===== src/rtl/ysyx_23060184_bus_arbiter_pkg.sv =====
// Shared definitions for the IFU/LSU bus arbiter: FSM states, AXI response codes,
// SRAM window bounds and grant bit positions.
package ysyx_23060184_bus_arbiter_pkg;

  typedef enum logic [2:0] {
    StIdle,
    StRdAddr,
    StRdData,
    StWrAddr,
    StWrResp,
    StErrResp
  } state_e;

  localparam logic [1:0] RespOkay   = 2'b00;
  localparam logic [1:0] RespDecerr = 2'b11;

  localparam logic [31:0] SramBase  = 32'h8000_0000;
  localparam logic [31:0] SramLimit = 32'h8800_0000;

  localparam int unsigned GntIfu = 0;
  localparam int unsigned GntLsu = 1;

endpackage


===== src/rtl/ysyx_23060184_addr_decode.sv =====
// Combinational address decoder: classifies an address as SRAM, UART or unmapped.
module ysyx_23060184_addr_decode
  import ysyx_23060184_bus_arbiter_pkg::*;
#(
  parameter int unsigned           DATA_WIDTH = 32,
  parameter logic [DATA_WIDTH-1:0] UART_BASE  = 32'ha000_03f8,
  parameter logic [DATA_WIDTH-1:0] UART_SIZE  = 32'h8
) (
  input  logic [DATA_WIDTH-1:0] addr_i,
  output logic                  sram_o,
  output logic                  uart_o,
  output logic                  err_o
);

  logic [DATA_WIDTH-1:0] uart_off;

  // Offset compare avoids overflow of UART_BASE + UART_SIZE at the top of the map.
  assign uart_off = addr_i - UART_BASE;
  assign uart_o   = (addr_i >= UART_BASE) && (uart_off < UART_SIZE);
  assign sram_o   = (addr_i >= DATA_WIDTH'(SramBase)) && (addr_i < DATA_WIDTH'(SramLimit));
  assign err_o    = !sram_o && !uart_o;

endmodule


===== src/rtl/ysyx_23060184_bus_arbiter.sv =====
// Round-robin AXI4-lite arbiter between IFU (read only) and LSU, routing each
// transaction to SRAM or UART, with DECERR for unmapped addresses.
module ysyx_23060184_bus_arbiter
  import ysyx_23060184_bus_arbiter_pkg::*;
#(
  parameter int unsigned           DATA_WIDTH = 32,
  parameter logic [DATA_WIDTH-1:0] UART_BASE  = 32'ha000_03f8,
  parameter logic [DATA_WIDTH-1:0] UART_SIZE  = 32'h8
) (
  input  logic                    clk,
  input  logic                    reset,
  // IFU
  input  logic [DATA_WIDTH-1:0]   i_araddr,
  input  logic                    i_arvalid,
  output logic                    i_arready,
  output logic [DATA_WIDTH-1:0]   i_rdata,
  output logic [1:0]              i_rresp,
  output logic                    i_rvalid,
  input  logic                    i_rready,
  // LSU
  input  logic [DATA_WIDTH-1:0]   d_araddr,
  input  logic                    d_arvalid,
  output logic                    d_arready,
  output logic [DATA_WIDTH-1:0]   d_rdata,
  output logic [1:0]              d_rresp,
  output logic                    d_rvalid,
  input  logic                    d_rready,
  input  logic [DATA_WIDTH-1:0]   d_awaddr,
  input  logic                    d_awvalid,
  output logic                    d_awready,
  input  logic [DATA_WIDTH-1:0]   d_wdata,
  input  logic [DATA_WIDTH/8-1:0] d_wstrb,
  input  logic                    d_wvalid,
  output logic                    d_wready,
  output logic [1:0]              d_bresp,
  output logic                    d_bvalid,
  input  logic                    d_bready,
  // SRAM
  output logic [DATA_WIDTH-1:0]   s_araddr,
  output logic                    s_arvalid,
  input  logic                    s_arready,
  input  logic [DATA_WIDTH-1:0]   s_rdata,
  input  logic [1:0]              s_rresp,
  input  logic                    s_rvalid,
  output logic                    s_rready,
  output logic [DATA_WIDTH-1:0]   s_awaddr,
  output logic                    s_awvalid,
  input  logic                    s_awready,
  output logic [DATA_WIDTH-1:0]   s_wdata,
  output logic [DATA_WIDTH/8-1:0] s_wstrb,
  output logic                    s_wvalid,
  input  logic                    s_wready,
  input  logic [1:0]              s_bresp,
  input  logic                    s_bvalid,
  output logic                    s_bready,
  // UART
  output logic [DATA_WIDTH-1:0]   u_araddr,
  output logic                    u_arvalid,
  input  logic                    u_arready,
  input  logic [DATA_WIDTH-1:0]   u_rdata,
  input  logic [1:0]              u_rresp,
  input  logic                    u_rvalid,
  output logic                    u_rready,
  output logic [DATA_WIDTH-1:0]   u_awaddr,
  output logic                    u_awvalid,
  input  logic                    u_awready,
  output logic [DATA_WIDTH-1:0]   u_wdata,
  output logic [DATA_WIDTH/8-1:0] u_wstrb,
  output logic                    u_wvalid,
  input  logic                    u_wready,
  input  logic [1:0]              u_bresp,
  input  logic                    u_bvalid,
  output logic                    u_bready,
  output logic [1:0]              grant
);

  state_e     state_q;
  logic [1:0] grant_q;
  logic       last_lsu_q, sel_uart_q, wr_q, aw_done_q, w_done_q, err_ph_q;

  logic                  req_ifu, req_lsu_wr, req_lsu, win_lsu, owner_lsu;
  logic [DATA_WIDTH-1:0] rd_addr;
  logic                  own_arvalid, own_rready;
  logic                  rd_sram, rd_uart, rd_err, rd_bad;
  logic                  wr_sram, wr_uart, wr_err;
  logic                  slv_arready, slv_rvalid, slv_awready, slv_wready, slv_bvalid;
  logic [DATA_WIDTH-1:0] slv_rdata;
  logic [1:0]            slv_rresp, slv_bresp;
  logic                  aw_fire, w_fire, aw_vld, w_vld;
  logic                  own_arready, own_rvalid;
  logic [DATA_WIDTH-1:0] own_rdata;
  logic [1:0]            own_rresp;

  // An LSU write needs both address and data valid; it outranks an LSU read.
  assign req_ifu    = i_arvalid;
  assign req_lsu_wr = d_awvalid && d_wvalid;
  assign req_lsu    = req_lsu_wr || d_arvalid;
  assign win_lsu    = req_lsu && (!req_ifu || !last_lsu_q);
  assign owner_lsu  = (state_q == StIdle) ? win_lsu : grant_q[GntLsu];

  assign rd_addr     = owner_lsu ? d_araddr  : i_araddr;
  assign own_arvalid = owner_lsu ? d_arvalid : i_arvalid;
  assign own_rready  = owner_lsu ? d_rready  : i_rready;
  assign rd_bad      = rd_err || (rd_uart && !owner_lsu);

  ysyx_23060184_addr_decode #(
    .DATA_WIDTH(DATA_WIDTH),
    .UART_BASE (UART_BASE),
    .UART_SIZE (UART_SIZE)
  ) u_rd_decode (
    .addr_i(rd_addr),
    .sram_o(rd_sram),
    .uart_o(rd_uart),
    .err_o (rd_err)
  );

  ysyx_23060184_addr_decode #(
    .DATA_WIDTH(DATA_WIDTH),
    .UART_BASE (UART_BASE),
    .UART_SIZE (UART_SIZE)
  ) u_wr_decode (
    .addr_i(d_awaddr),
    .sram_o(wr_sram),
    .uart_o(wr_uart),
    .err_o (wr_err)
  );

  assign slv_arready = sel_uart_q ? u_arready : s_arready;
  assign slv_rvalid  = sel_uart_q ? u_rvalid  : s_rvalid;
  assign slv_rdata   = sel_uart_q ? u_rdata   : s_rdata;
  assign slv_rresp   = sel_uart_q ? u_rresp   : s_rresp;
  assign slv_awready = sel_uart_q ? u_awready : s_awready;
  assign slv_wready  = sel_uart_q ? u_wready  : s_wready;
  assign slv_bvalid  = sel_uart_q ? u_bvalid  : s_bvalid;
  assign slv_bresp   = sel_uart_q ? u_bresp   : s_bresp;

  assign aw_vld  = !aw_done_q && d_awvalid;
  assign w_vld   = !w_done_q && d_wvalid;
  assign aw_fire = aw_vld && slv_awready;
  assign w_fire  = w_vld && slv_wready;

  always_ff @(posedge clk) begin
    if (reset) begin
      state_q    <= StIdle;
      grant_q    <= '0;
      last_lsu_q <= 1'b0;
      sel_uart_q <= 1'b0;
      wr_q       <= 1'b0;
      aw_done_q  <= 1'b0;
      w_done_q   <= 1'b0;
      err_ph_q   <= 1'b0;
    end else begin
      unique case (state_q)
        StIdle: begin
          if (req_ifu || req_lsu) begin
            grant_q    <= win_lsu ? 2'b10 : 2'b01;
            last_lsu_q <= win_lsu;
            aw_done_q  <= 1'b0;
            w_done_q   <= 1'b0;
            err_ph_q   <= 1'b0;
            if (win_lsu && req_lsu_wr) begin
              wr_q       <= 1'b1;
              sel_uart_q <= wr_uart && !wr_sram;
              state_q    <= wr_err ? StErrResp : StWrAddr;
            end else begin
              wr_q       <= 1'b0;
              sel_uart_q <= rd_uart && !rd_sram;
              state_q    <= rd_bad ? StErrResp : StRdAddr;
            end
          end
        end
        StRdAddr: begin
          if (own_arvalid && slv_arready) begin
            state_q <= StRdData;
          end else if (!own_arvalid) begin
            // Master withdrew its request; give the bus back rather than hang.
            state_q <= StIdle;
            grant_q <= '0;
          end
        end
        StRdData: begin
          if (slv_rvalid && own_rready) begin
            state_q <= StIdle;
            grant_q <= '0;
          end
        end
        StWrAddr: begin
          if ((aw_done_q || aw_fire) && (w_done_q || w_fire)) begin
            state_q <= StWrResp;
          end else if ((!aw_done_q && !d_awvalid) || (!w_done_q && !d_wvalid)) begin
            state_q <= StIdle;
            grant_q <= '0;
          end else begin
            aw_done_q <= aw_done_q || aw_fire;
            w_done_q  <= w_done_q || w_fire;
          end
        end
        StWrResp: begin
          if (slv_bvalid && d_bready) begin
            state_q <= StIdle;
            grant_q <= '0;
          end
        end
        StErrResp: begin
          if (!err_ph_q) begin
            err_ph_q <= 1'b1;
          end else if (wr_q ? d_bready : own_rready) begin
            state_q <= StIdle;
            grant_q <= '0;
          end
        end
        default: begin
          state_q <= StIdle;
          grant_q <= '0;
        end
      endcase
    end
  end

  always_comb begin
    s_araddr = '0; s_arvalid = 1'b0; s_rready = 1'b0;
    s_awaddr = '0; s_awvalid = 1'b0; s_wdata = '0; s_wstrb = '0; s_wvalid = 1'b0;
    s_bready = 1'b0;
    u_araddr = '0; u_arvalid = 1'b0; u_rready = 1'b0;
    u_awaddr = '0; u_awvalid = 1'b0; u_wdata = '0; u_wstrb = '0; u_wvalid = 1'b0;
    u_bready = 1'b0;
    own_arready = 1'b0; own_rvalid = 1'b0; own_rdata = '0; own_rresp = RespOkay;
    d_awready = 1'b0; d_wready = 1'b0; d_bvalid = 1'b0; d_bresp = RespOkay;
    unique case (state_q)
      StRdAddr: begin
        own_arready = slv_arready;
        if (sel_uart_q) begin
          u_arvalid = own_arvalid;
          u_araddr  = rd_addr;
        end else begin
          s_arvalid = own_arvalid;
          s_araddr  = rd_addr;
        end
      end
      StRdData: begin
        own_rvalid = slv_rvalid;
        own_rdata  = slv_rdata;
        own_rresp  = slv_rresp;
        if (sel_uart_q) u_rready = own_rready;
        else            s_rready = own_rready;
      end
      StWrAddr: begin
        d_awready = !aw_done_q && slv_awready;
        d_wready  = !w_done_q && slv_wready;
        if (sel_uart_q) begin
          u_awvalid = aw_vld; u_awaddr = d_awaddr;
          u_wvalid  = w_vld;  u_wdata  = d_wdata;  u_wstrb = d_wstrb;
        end else begin
          s_awvalid = aw_vld; s_awaddr = d_awaddr;
          s_wvalid  = w_vld;  s_wdata  = d_wdata;  s_wstrb = d_wstrb;
        end
      end
      StWrResp: begin
        d_bvalid = slv_bvalid;
        d_bresp  = slv_bresp;
        if (sel_uart_q) u_bready = d_bready;
        else            s_bready = d_bready;
      end
      StErrResp: begin
        if (!err_ph_q) begin
          if (wr_q) begin
            d_awready = 1'b1;
            d_wready  = 1'b1;
          end else begin
            own_arready = 1'b1;
          end
        end else if (wr_q) begin
          d_bvalid = 1'b1;
          d_bresp  = RespDecerr;
        end else begin
          own_rvalid = 1'b1;
          own_rresp  = RespDecerr;
        end
      end
      default: ;
    endcase
  end

  assign i_arready = !owner_lsu && own_arready;
  assign d_arready = owner_lsu && own_arready;
  assign i_rvalid  = !owner_lsu && own_rvalid;
  assign d_rvalid  = owner_lsu && own_rvalid;
  assign i_rdata   = owner_lsu ? '0 : own_rdata;
  assign d_rdata   = owner_lsu ? own_rdata : '0;
  assign i_rresp   = owner_lsu ? RespOkay : own_rresp;
  assign d_rresp   = owner_lsu ? own_rresp : RespOkay;
  assign grant     = grant_q;

endmodule


===== config.mk =====
export PLATFORM = ihp-sg13g2
export DESIGN_NAME = ysyx_23060184_bus_arbiter
export DESIGN_NICKNAME = d
export VERILOG_FILES = /design/src/rtl/ysyx_23060184_bus_arbiter_pkg.sv /design/src/rtl/ysyx_23060184_addr_decode.sv /design/src/rtl/ysyx_23060184_bus_arbiter.sv
export SDC_FILE = /design/constraint.sdc
export NUM_CORES = 1
export LEC_CHECK = 0
export ABC_AREA = 1
export BUFFER_PORTS_ARGS = -buffer_cell sg13g2_buf_4
export CAP_MARGIN = 10
export CELL_PAD_IN_SITES_DETAIL_PLACEMENT = 0
export CELL_PAD_IN_SITES_GLOBAL_PLACEMENT = 2
export CORE_ASPECT_RATIO = 0.8
export CORE_UTILIZATION = 14
export DETAILED_ROUTE_END_ITERATION = 10
export PLACE_DENSITY = 0.87
export SYNTH_ARGS = -nofsm -noshare
export SYNTH_HDL_FRONTEND = slang
export SYNTH_SLANG_ARGS = --single-unit

===== constraint.sdc =====
create_clock -name clk -period 1.6 [get_ports clk]
set_input_delay 0.16 -clock clk [delete_from_list [all_inputs] [get_ports clk]]
set_output_delay 0.16 -clock clk [all_outputs]
set_load 0.02 [all_outputs]

* Word level (Yosys, flattened, before mapping) *
Cells that the tools add are included.

storage, ports and cells
  register bits after elaboration = 11
  word-level logic and storage cells = 194

cells by class
  $add $sub $neg = 2
  order comparisons = 8
  eq/ne operators = 17
  mux-type cells = 105
  reductions and logical operators = 54

operator list
  kind                                                                   count
  32-bit two-way mux                                                     17
  32-bit >= comparator, second input constant                            4
  32-bit < comparator, second input constant                             2
  32-bit by 4-bit < comparator with 1-bit output, second input constant  2
  32-bit subtractor, second input constant                               2
  1-bit two-way mux                                                      42
  2-bit two-way mux                                                      18
  3-bit two-way mux                                                      12
  1-bit logical AND                                                      28
  2-bit inequality test, second input constant                           9
  3-bit one-hot mux with 6 select lines                                  1
  4-bit two-way mux                                                      4
  1-bit one-hot mux with 2 select lines                                  8
  2-bit one-hot mux with 6 select lines                                  1
  1-bit zero test                                                        11
  9-bit AND reduction                                                    1
  2-bit one-hot mux with 2 select lines                                  2
  1-bit logical OR                                                       7
  7-bit AND reduction                                                    1
  3-bit by 2-bit == test with 1-bit output, second input constant        2
  3-bit == test, second input constant                                   2
  3-bit inequality test, second input constant                           2
  2-bit AND reduction                                                    2
  4-bit AND reduction                                                    1
  4 further kinds                                                        5

* Depth between registers and ports, before layout *
Gate-level depths: netlist of the first run.

  depth after elaboration = 15
  depth in mapped cells = 16

* Cells and area by module *
Synthesis of the first run repeated with hierarchy kept, for this count alone.

unflattened totals
  cell total of the unflattened synthesis = 763
  area total of the unflattened synthesis = 6380.0 µm²

modules (own cells, without submodules)
  module                                    times used  cells each  area each (µm²)  seq. area each (µm²)
  ysyx_23060184_bus_arbiter                 1           689         5706.8           538.9
  ysyx_23060184_addr_decode at u_wr_decode  1           38          355.6            0.0
  ysyx_23060184_addr_decode at u_rd_decode  1           36          317.5            0.0

* Worst setup path after synthesis of the first run *
OpenSTA, ideal clock, no wires.

  path kind = flip-flop to flip-flop
  start point = register state_q[2]
  end point = register state_q[2]
  arrival time = 1220 ps
  required time = 1478 ps
  path slack = 258 ps
  cell stages (with the launch flop) = 16
  buffers on the path = 3
  clock period less this slack = 1342 ps
  cell sequence = dfrbpq_1 buf_8 nor3_2 nand3_1 nand2_2 buf_8 buf_16 nand2_1 nand2_1 nand2_2 nor2_2 nand2_2 nor2_2 nand3_1 nand2_1 a21oi_2

between the ends
  cells in the longest elaborated chain, start to end = 13
  elaborated cells on any way between the ends = 39
  classes of those cells = add/sub (1); order compare (4); eq/ne (12); mux (10); reduce/logical (12)

RTL lines
  element                                         RTL line                                                           source
  start, declared                                 ysyx_23060184_bus_arbiter.sv:77                                    state_e state_q;
  start signal, assigned                          ysyx_23060184_bus_arbiter.sv:144                                   state_q <= StIdle;
  start signal, assigned                          ysyx_23060184_bus_arbiter.sv:164                                   state_q <= wr_err ? StErrResp : StWrAddr;
  start signal, assigned                          ysyx_23060184_bus_arbiter.sv:168                                   state_q <= rd_bad ? StErrResp : StRdAddr;
  3-bit zero test                                 ysyx_23060184_bus_arbiter.sv:99, ysyx_23060184_bus_arbiter.sv:153
  1-bit two-way mux                               ysyx_23060184_bus_arbiter.sv:99                                    assign owner_lsu = (state_q == StIdle) ? win_lsu : grant_q[GntLsu];
  32-bit two-way mux                              ysyx_23060184_bus_arbiter.sv:101                                   assign rd_addr = owner_lsu ? d_araddr : i_araddr;
  32-bit subtractor                               ysyx_23060184_addr_decode.sv:18                                    assign uart_off = addr_i - UART_BASE;
  32-bit by 4-bit < comparator with 1-bit output  ysyx_23060184_addr_decode.sv:19                                    assign uart_o = (addr_i >= UART_BASE) && (uart_off < UART_SIZE);
  1-bit logical AND                               ysyx_23060184_addr_decode.sv:19
  1-bit zero test                                 ysyx_23060184_addr_decode.sv:21                                    assign err_o = !sram_o && !uart_o;
  1-bit logical AND                               ysyx_23060184_addr_decode.sv:21
  1-bit logical OR                                ysyx_23060184_bus_arbiter.sv:104                                   assign rd_bad = rd_err || (rd_uart && !owner_lsu);
  3-bit two-way mux                               ysyx_23060184_bus_arbiter.sv:168
  3-bit two-way mux                               ysyx_23060184_bus_arbiter.sv:161                                   if (win_lsu && req_lsu_wr) begin
  3-bit two-way mux                               ysyx_23060184_bus_arbiter.sv:155                                   if (req_ifu || req_lsu) begin
  3-bit one-hot mux with 6 select lines           ysyx_23060184_bus_arbiter.sv:153                                   unique case (state_q)

Parallel ways exist; a longest one is shown, timed or not. The select of a mux whose other input is x is not followed.
A chain may end at the register's enable or synchronous reset.

* Final worst setup path of the first run *
  start point = register state_q[0]
  end point = output port d_rresp[1]

between the ends
  cells in the longest elaborated chain, start to end = 3
  elaborated cells on any way between the ends = 6
  classes of those cells = eq/ne (2); mux (3); reduce/logical (1)

RTL lines
  element                                                                            RTL line                                                           source
  3-bit == test, or another cell as far along                                        ysyx_23060184_bus_arbiter.sv:229                                   unique case (state_q)
  2-bit one-hot mux with 2 select lines / 1-bit two-way mux (equally long branches)  ysyx_23060184_bus_arbiter.sv:229, ysyx_23060184_bus_arbiter.sv:99
  2-bit two-way mux *                                                                ysyx_23060184_bus_arbiter.sv:291                                   assign d_rresp = owner_lsu ? own_rresp : RespOkay;
  end, declared                                                                      ysyx_23060184_bus_arbiter.sv:25                                    output logic [1:0] d_rresp,

Every way passes the cells marked *; elsewhere a longest branch is shown, timed or not.

==> results.sh, run 1 <==
export IMPL_outcome="finished clean"
export IMPL_required_ns=1.44
export IMPL_vias_per_cell=4.90
export IMPL_tap_cell_count=0
export IMPL_leakage_uw=1.93
export IMPL_maxCapViolations=0
export IMPL_drv_fanout=0
export IMPL_synth_most_common_cell="nor2_1"
export IMPL_slew_viol_final=0
export IMPL_initial_core_util_pct=14.3
export IMPL_core_area_mm2=0.0437
export IMPL_clock_latency_ns=0.13
export IMPL_period_minus_slack_ns=1.51
export IMPL_antenna_found_initial=0
export IMPL_grt_start_max_net_pins=9
export IMPL_crit_path_cell_trace="buf_1 -> buf_1 -> nand3_1 -> nor3_1 -> a221oi_1 -> nor2_1 -> buf_4"
export IMPL_final_period_utilization_pct=94.3
export IMPL_cts_buffer_depth=2
export IMPL_io_buffer_count=511
export IMPL_cts_max_level=1
export IMPL_diodes=0
export IMPL_dr_pass1_iters=4
export IMPL_hold_violations=0
export IMPL_rows=49
export IMPL_cpMostUsedCell="buf_1"
export IMPL_gr_total_overflow=0
export IMPL_synth_area_leader_cell="nor2_1"
export IMPL_wl_um=41900
export IMPL_hold_class="primary input to flop"
export IMPL_yosysSeqAreaShare_pct=8.59
export IMPL_cts_tree="built"
export IMPL_drive_gt1_share_pct=45.6
export IMPL_die_y_um=224
export IMPL_worst_pin_slew_ns=0.250
export IMPL_netlist_area_mm2=0.00628
export IMPL_ant_nets=0
export IMPL_multi_input_area_mm2=0.00469
export IMPL_crit_path_max_fanout=5
export IMPL_fin_skew_ns=0.00241
export IMPL_clock_sink_count=11
export IMPL_synthCells=748
export IMPL_critPathLaunchType="flop"
export IMPL_rsz0062_at_grt="true"
export IMPL_place_congestion=0.616
export IMPL_grt_pass1_wl_um=58200
export IMPL_synth_flop_cell="dfrbpq_1"
export IMPL_fmax_ghz=0.663
export IMPL_yosys_warnings=1
export IMPL_finalPower_uw=4610
export IMPL_wl_per_cell_um=30.8
export IMPL_final_cells=1361
export IMPL_syn_area_per_cell_um2=8.39
export IMPL_setup_tns_ns=0
export IMPL_die_w_um=272
export IMPL_final_net_count=1585
export IMPL_drc=0
export IMPL_drtIter0Drc=284
export IMPL_ys_top_cells_by_area="nor2_1, inv_1, nand2_1"
export IMPL_crit_family="simple AND/OR/NAND/NOR gates"
export IMPL_crit_type="flop to primary output"
export IMPL_vias=6672
export IMPL_dp_hpwl_um=38800
export IMPL_seqCellArea_um2=544
export IMPL_critPathMaxStageDelay_ns=0.26
export IMPL_grt_use_total_pct=8.58
export IMPL_ios=512
export IMPL_die_area_mm2=0.0610
export IMPL_cts_hold_buf=0
export IMPL_endpoint_kind="primary output"
export IMPL_cts_root_buffer="buf_8"
export IMPL_netlist_top_cells_count="nor2_1, inv_1, nand2_1"
export IMPL_ys_ff_latch=11
export IMPL_cp_num_buf_inv=3
export IMPL_synth_top_area_share_pct=35.0
export IMPL_finalSetupViolCount=0
export IMPL_area_growth_synth_to_final_pct=136
export IMPL_dp_cells=1340
export IMPL_p_per_area_mw_per_mm2=312
export IMPL_vdd_ir_drop_max_mv=7.99
export IMPL_cp_data_arrival_time_ns=1.35
export IMPL_clk_pin_slew_worst_paths_ns=0.03
export IMPL_cts_buffers=3
export IMPL_fill_cells=3091
export IMPL_crit_slowest_cell="nor3_1"
export IMPL_first_global_vias=6940
export IMPL_slew_headroom_pct=90.0
export IMPL_synth_cell_types=31
## logic make-up (layout without fill, tap and decap cells)
family	after synthesis	count (layout)	share of synthesized area, %
AOI/OAI and AO/OA	73	73	12.0
buffers and inverters	169	772	18.1
DFF	11	11	8.59
other	1	11	0.116
and+or+nand+nor	494	494	61.2
## metrics by stage
| step | setup slack (ns) | hold slack, ns | utilization (%) | area [um^2] |
|---|---|---|---|---|
| final | 0.0918 | 0.178 | 33.8 | 14800 |
| after global routing | -0.0580 | 0.178 | 33.8 | 14800 |
| after CTS | 0.000545 | 0.177 | 33.3 | 14500 |
| after detailed placement | -0.0526 | 0.308 | 32.8 | 14400 |
| after global placement | -0.0566 | 0.300 | 32.8 | 14400 |
| after floorplan | 0.258 | 0.267 | - | 6350 |
## final cells by class
type / instances / area share [%]
Clock buffer: 3 / 0.478
Sequential cell: 11 / 3.68
Inverter: 118 / 4.47
Clock inverter: 1 / 0.0368
Tie cell: 11 / 0.539
Timing Repair Buffer: 650 / 59.1
Multi-Input combinational cell: 567 / 31.7
## worst reg2reg max path, stage delays in order, from the launching register on
cell and delay [ns]:
dfrbpq_2 0.22, buf_1 0.10, buf_1 0.08, nand3_1 0.20
nor2_1 0.19, inv_1 0.12, nand3_1 0.07, nand2_1 0.07
nand3_1 0.10, buf_1 0.09, a21oi_1 0.07, a21oi_1 0.07
## registers in the layout (all words and copies together) (netlist names)
register / flops
last_lsu_q: 1
w_done_q: 1
err_ph_q: 1
wr_q: 1
grant: 2
state_q: 3
sel_uart_q: 1
aw_done_q: 1
## report_power, final
part | switching [uW] | internal (uW)
clock network | 75.2 | 140
registers | 54.0 | 479
logic | 2100 | 1770
## worst paths after layout
| check | startpoint | endpoint | slack [ns] | depth (start not counted) |
|---|---|---|---|---|
| min | reset | last_lsu_q$_SDFFE_PP0P_ | 0.18 | 2 |
| max | state_q[0]$_SDFFE_PP0P_ | d_rresp[1] | 0.09 | 7 |
| max reg2reg | state_q[0]$_SDFFE_PP0P_ | state_q[1]$_SDFFE_PP0P_ | 0.10 | 11 |
| min reg2reg | grant[0]$_SDFFE_PP0P_ | grant[0]$_SDFFE_PP0P_ | 0.31 | 2 |
## timing repair
| item | CTS | global route |
|---|---|---|
| gates resized for setup | 8 | 59 |
| pin swaps | 2 | 13 |
| setup endpoints to repair | 83 | 217 |
| setup buffers | 11 | 8 |
## placed cells by master, fill, tap and decap left out, drive strengths merged
master  instances
nand4           7
and3            1
nor4            3
a22oi          33
nor2b           5
a21o            2
nand2b         36
nor3           16
dfrbpq         11
nand2          95
nand3          23
nand3b          1
buf           653
nor2          306
a21oi          17
and2            1
tiehi          11
inv           119
a221oi          2
o21ai          19
## layer usage
layer	part of all wire, %	GRT usage [%]	routed length (um)
Metal4	1.1	0	481
Metal5	0	0	0
Metal3	45	14.1	18800
Metal2	54	20.8	22600
No activity file was read; power rests on OpenSTA's default activity.
==> inputs of run 2 (changes only) <==
- CTS_BUF_LIST: not set -> sg13g2_buf_16
==> run 2 against run 1 <==
Effect of this change:
- cell count is essentially flat
- largest power group unchanged
- routed wire length fell by 0.20%
- combinational power fell by 3%
- die area stayed put
- sequential power barely moved
- fmax increased by 1.0%
- final area barely moved
- critical endpoint is now s_araddr[29]
- utilization is essentially flat
- via count decreased by 1.1%
==> results.sh, run 2 (synthesized netlist as in run 1, its figures left out) <==
export IMPL_combPwrFrac_pct=80.6
export IMPL_fill_cells=3087
export IMPL_wl_per_cell_um=30.8
export IMPL_holdPathEnd="last_lsu_q$_SDFFE_PP0P_"
export IMPL_clockPowerShare_pct=7.9
export IMPL_final_net_count=1584
export IMPL_largest_reg_flops=3
export IMPL_antenna_found_initial=0
export IMPL_vias_per_cell=4.85
export IMPL_seqCellArea_um2=544
export IMPL_die_y_um=224
export IMPL_hold_class="primary input to flop"
export IMPL_outcome="finished clean"
export IMPL_vdd_ir_drop_max_mv=9.06
export IMPL_regToRegSetupSlack_ns=0.11
export IMPL_diodes=0
export IMPL_crit_path_cell_trace="inv_4 -> nand3_1 -> buf_4 -> nand2b_2 -> nand2_2 -> buf_8 -> buf_1 -> nand2b_1 -> nand2_1 -> buf_2 -> nor2_1 -> buf_4"
export IMPL_cp_data_arrival_time_ns=1.33
export IMPL_place_congestion=0.616
export IMPL_p_per_area_mw_per_mm2=315
export IMPL_mostFrequentLayoutCells="buf_4, nor2_1, inv_1"
export IMPL_worst_pin_slew_ns=0.250
export IMPL_clock_sink_count=11
export IMPL_fin_area_mm2=0.0148
export IMPL_dpl_instance_area_mm2=0.0144
export IMPL_clock_latency_ns=0.12
export IMPL_preCtsSetupSlack_ns=-0.0526
export IMPL_drtIter0Drc=296
export IMPL_cts_buffer_depth=2
export IMPL_first_global_vias=6942
export IMPL_layout_cells_most_common="buf_4"
export IMPL_regMostFlops="state_q"
export IMPL_reg2reg_from="state_q[0]$_SDFFE_PP0P_"
export IMPL_rows=49
export IMPL_tap_cell_count=0
export IMPL_area_growth_synth_to_final_pct=136
export IMPL_internal_power_uw=2440
export IMPL_crit_slowest_cell="dfrbpq_2"
export IMPL_leakage_uw=1.93
export IMPL_p_sw_share_pct=47.6
export IMPL_crit_path_max_fanout=8
export IMPL_cts_root_buffer="buf_16"
export IMPL_finalWorstSetupSlack_ns=0.107
export IMPL_p_seq_share_pct=11.5
export IMPL_finalPower_uw=4660
export IMPL_drv_fanout=0
export IMPL_crit_type="flop to primary output"
export IMPL_period_minus_slack_ns=1.49
export IMPL_cts_tree="built"
export IMPL_io_buffer_count=511
export IMPL_die_w_um=272
export IMPL_vias=6599
export IMPL_worstReg2RegEnd="state_q[2]$_SDFFE_PP0P_"
export IMPL_core_area_mm2=0.0437
export IMPL_cp_num_buf_inv=6
export IMPL_critPathMaxStageDelay_ns=0.22
export IMPL_clk_pin_slew_worst_paths_ns=0.02
export IMPL_initial_core_util_pct=14.3
export IMPL_fmax_ghz=0.670
export IMPL_cts_max_level=1
export IMPL_hold_path_cell_count=2
export IMPL_wl_um=41900
export IMPL_drive_gt1_share_pct=45.1
export IMPL_required_ns=1.44
export IMPL_dr_pass1_iters=4
export IMPL_hold_violations=0
export IMPL_crit_family="buffers and inverters"
export IMPL_slew_headroom_pct=90.0
export IMPL_drc=0
export IMPL_finalSetupViolCount=0
export IMPL_dp_hpwl_um=38800
export IMPL_slew_viol_final=0
export IMPL_final_period_utilization_pct=93.3
export IMPL_maxCapViolations=0
export IMPL_ios=512
export IMPL_cts_buffers=3
export IMPL_endpoint_kind="primary output"
export IMPL_rsz0062_at_grt="true"
export IMPL_critPathLaunchType="flop"
export IMPL_ant_nets=0
export IMPL_grt_pass1_wl_um=58200
export IMPL_setup_tns_ns=0
export IMPL_hold_ws_ns=0.187
export IMPL_grt_use_total_pct=8.58
export IMPL_cp_depth=12
export IMPL_min_from="reset"
export IMPL_rr_worst_depth=15
export IMPL_switchingPower_uw=2220
export IMPL_cpMostUsedCell="buf_4"
export IMPL_grt_start_max_net_pins=9
export IMPL_fin_skew_ns=0.00133
export IMPL_multi_input_area_mm2=0.00468
export IMPL_gr_total_overflow=0
export IMPL_die_area_mm2=0.0610
==> run 2: how the worst max path moves through the flow <==
stage | startpoint | to
CTS | state_q[2]$_SDFFE_PP0P_ | state_q[2]$_SDFFE_PP0P_
finish | state_q[0]$_SDFFE_PP0P_ | s_araddr[29]
global placement | d_wvalid | state_q[2]$_SDFFE_PP0P_
global route | state_q[0]$_SDFFE_PP0P_ | state_q[2]$_SDFFE_PP0P_
floorplan | state_q[2]$_SDFFE_PP0P_ | state_q[2]$_SDFFE_PP0P_
detailed placement | state_q[0]$_SDFFE_PP0P_ | state_q[2]$_SDFFE_PP0P_
==> run 2: final cells by class <==
type / count / share of cell area, %
repair buffers: 649 / 58.7
flip-flops and latches: 11 / 3.68
clock inverters: 1 / 0.0368
multi-input cells: 567 / 31.6
tie cells: 11 / 0.540
inverters: 118 / 4.48
clock buffers: 3 / 0.920
==> run 2: power groups by stage <==
stage	clock, uW	sequential [uW]	combinational [uW]
final	369	536	3760
after global routing	384	547	4120
after CTS	372	533	3640
after detailed placement	0	532	3510
after global placement	0	531	3500
after floorplan	0	517	1840
==> run 2: layer usage <==
layer	part of all wire, %	wire length, um	track usage [%]
Metal2	54	22600	20.8
Metal3	45	18900	14.1
Metal4	0.86	358	0
Metal5	0	0	0
==> run 2: what timing repair did <==
action / in CTS / in global routing
setup buffers: 11 / 7
setup endpoints to repair: 80 / 216
gates resized for setup: 10 / 45
hold buffers: 0 / 0
pin swaps: 2 / 13
==> run 2: worst reg2reg max path: stages (launching register included) <==
cell,delay [ns]
dfrbpq_2,0.22
inv_4,0.04
nand3_1,0.09
buf_4,0.11
nand2b_2,0.05
nand2_2,0.08
buf_8,0.10
buf_8,0.08
o21ai_1,0.14
nand2_2,0.07
nor2_2,0.08
nand2_2,0.06
nor2_2,0.08
nand3_1,0.08
nand2_1,0.06
a21oi_2,0.05
==> run 2: metrics by stage <==
stage	instances	utilization, %
after global placement	1340	32.8
after detailed placement	1340	32.8
after floorplan	758	-
final	1360	33.8
after CTS	1355	33.4
after global routing	1360	33.8
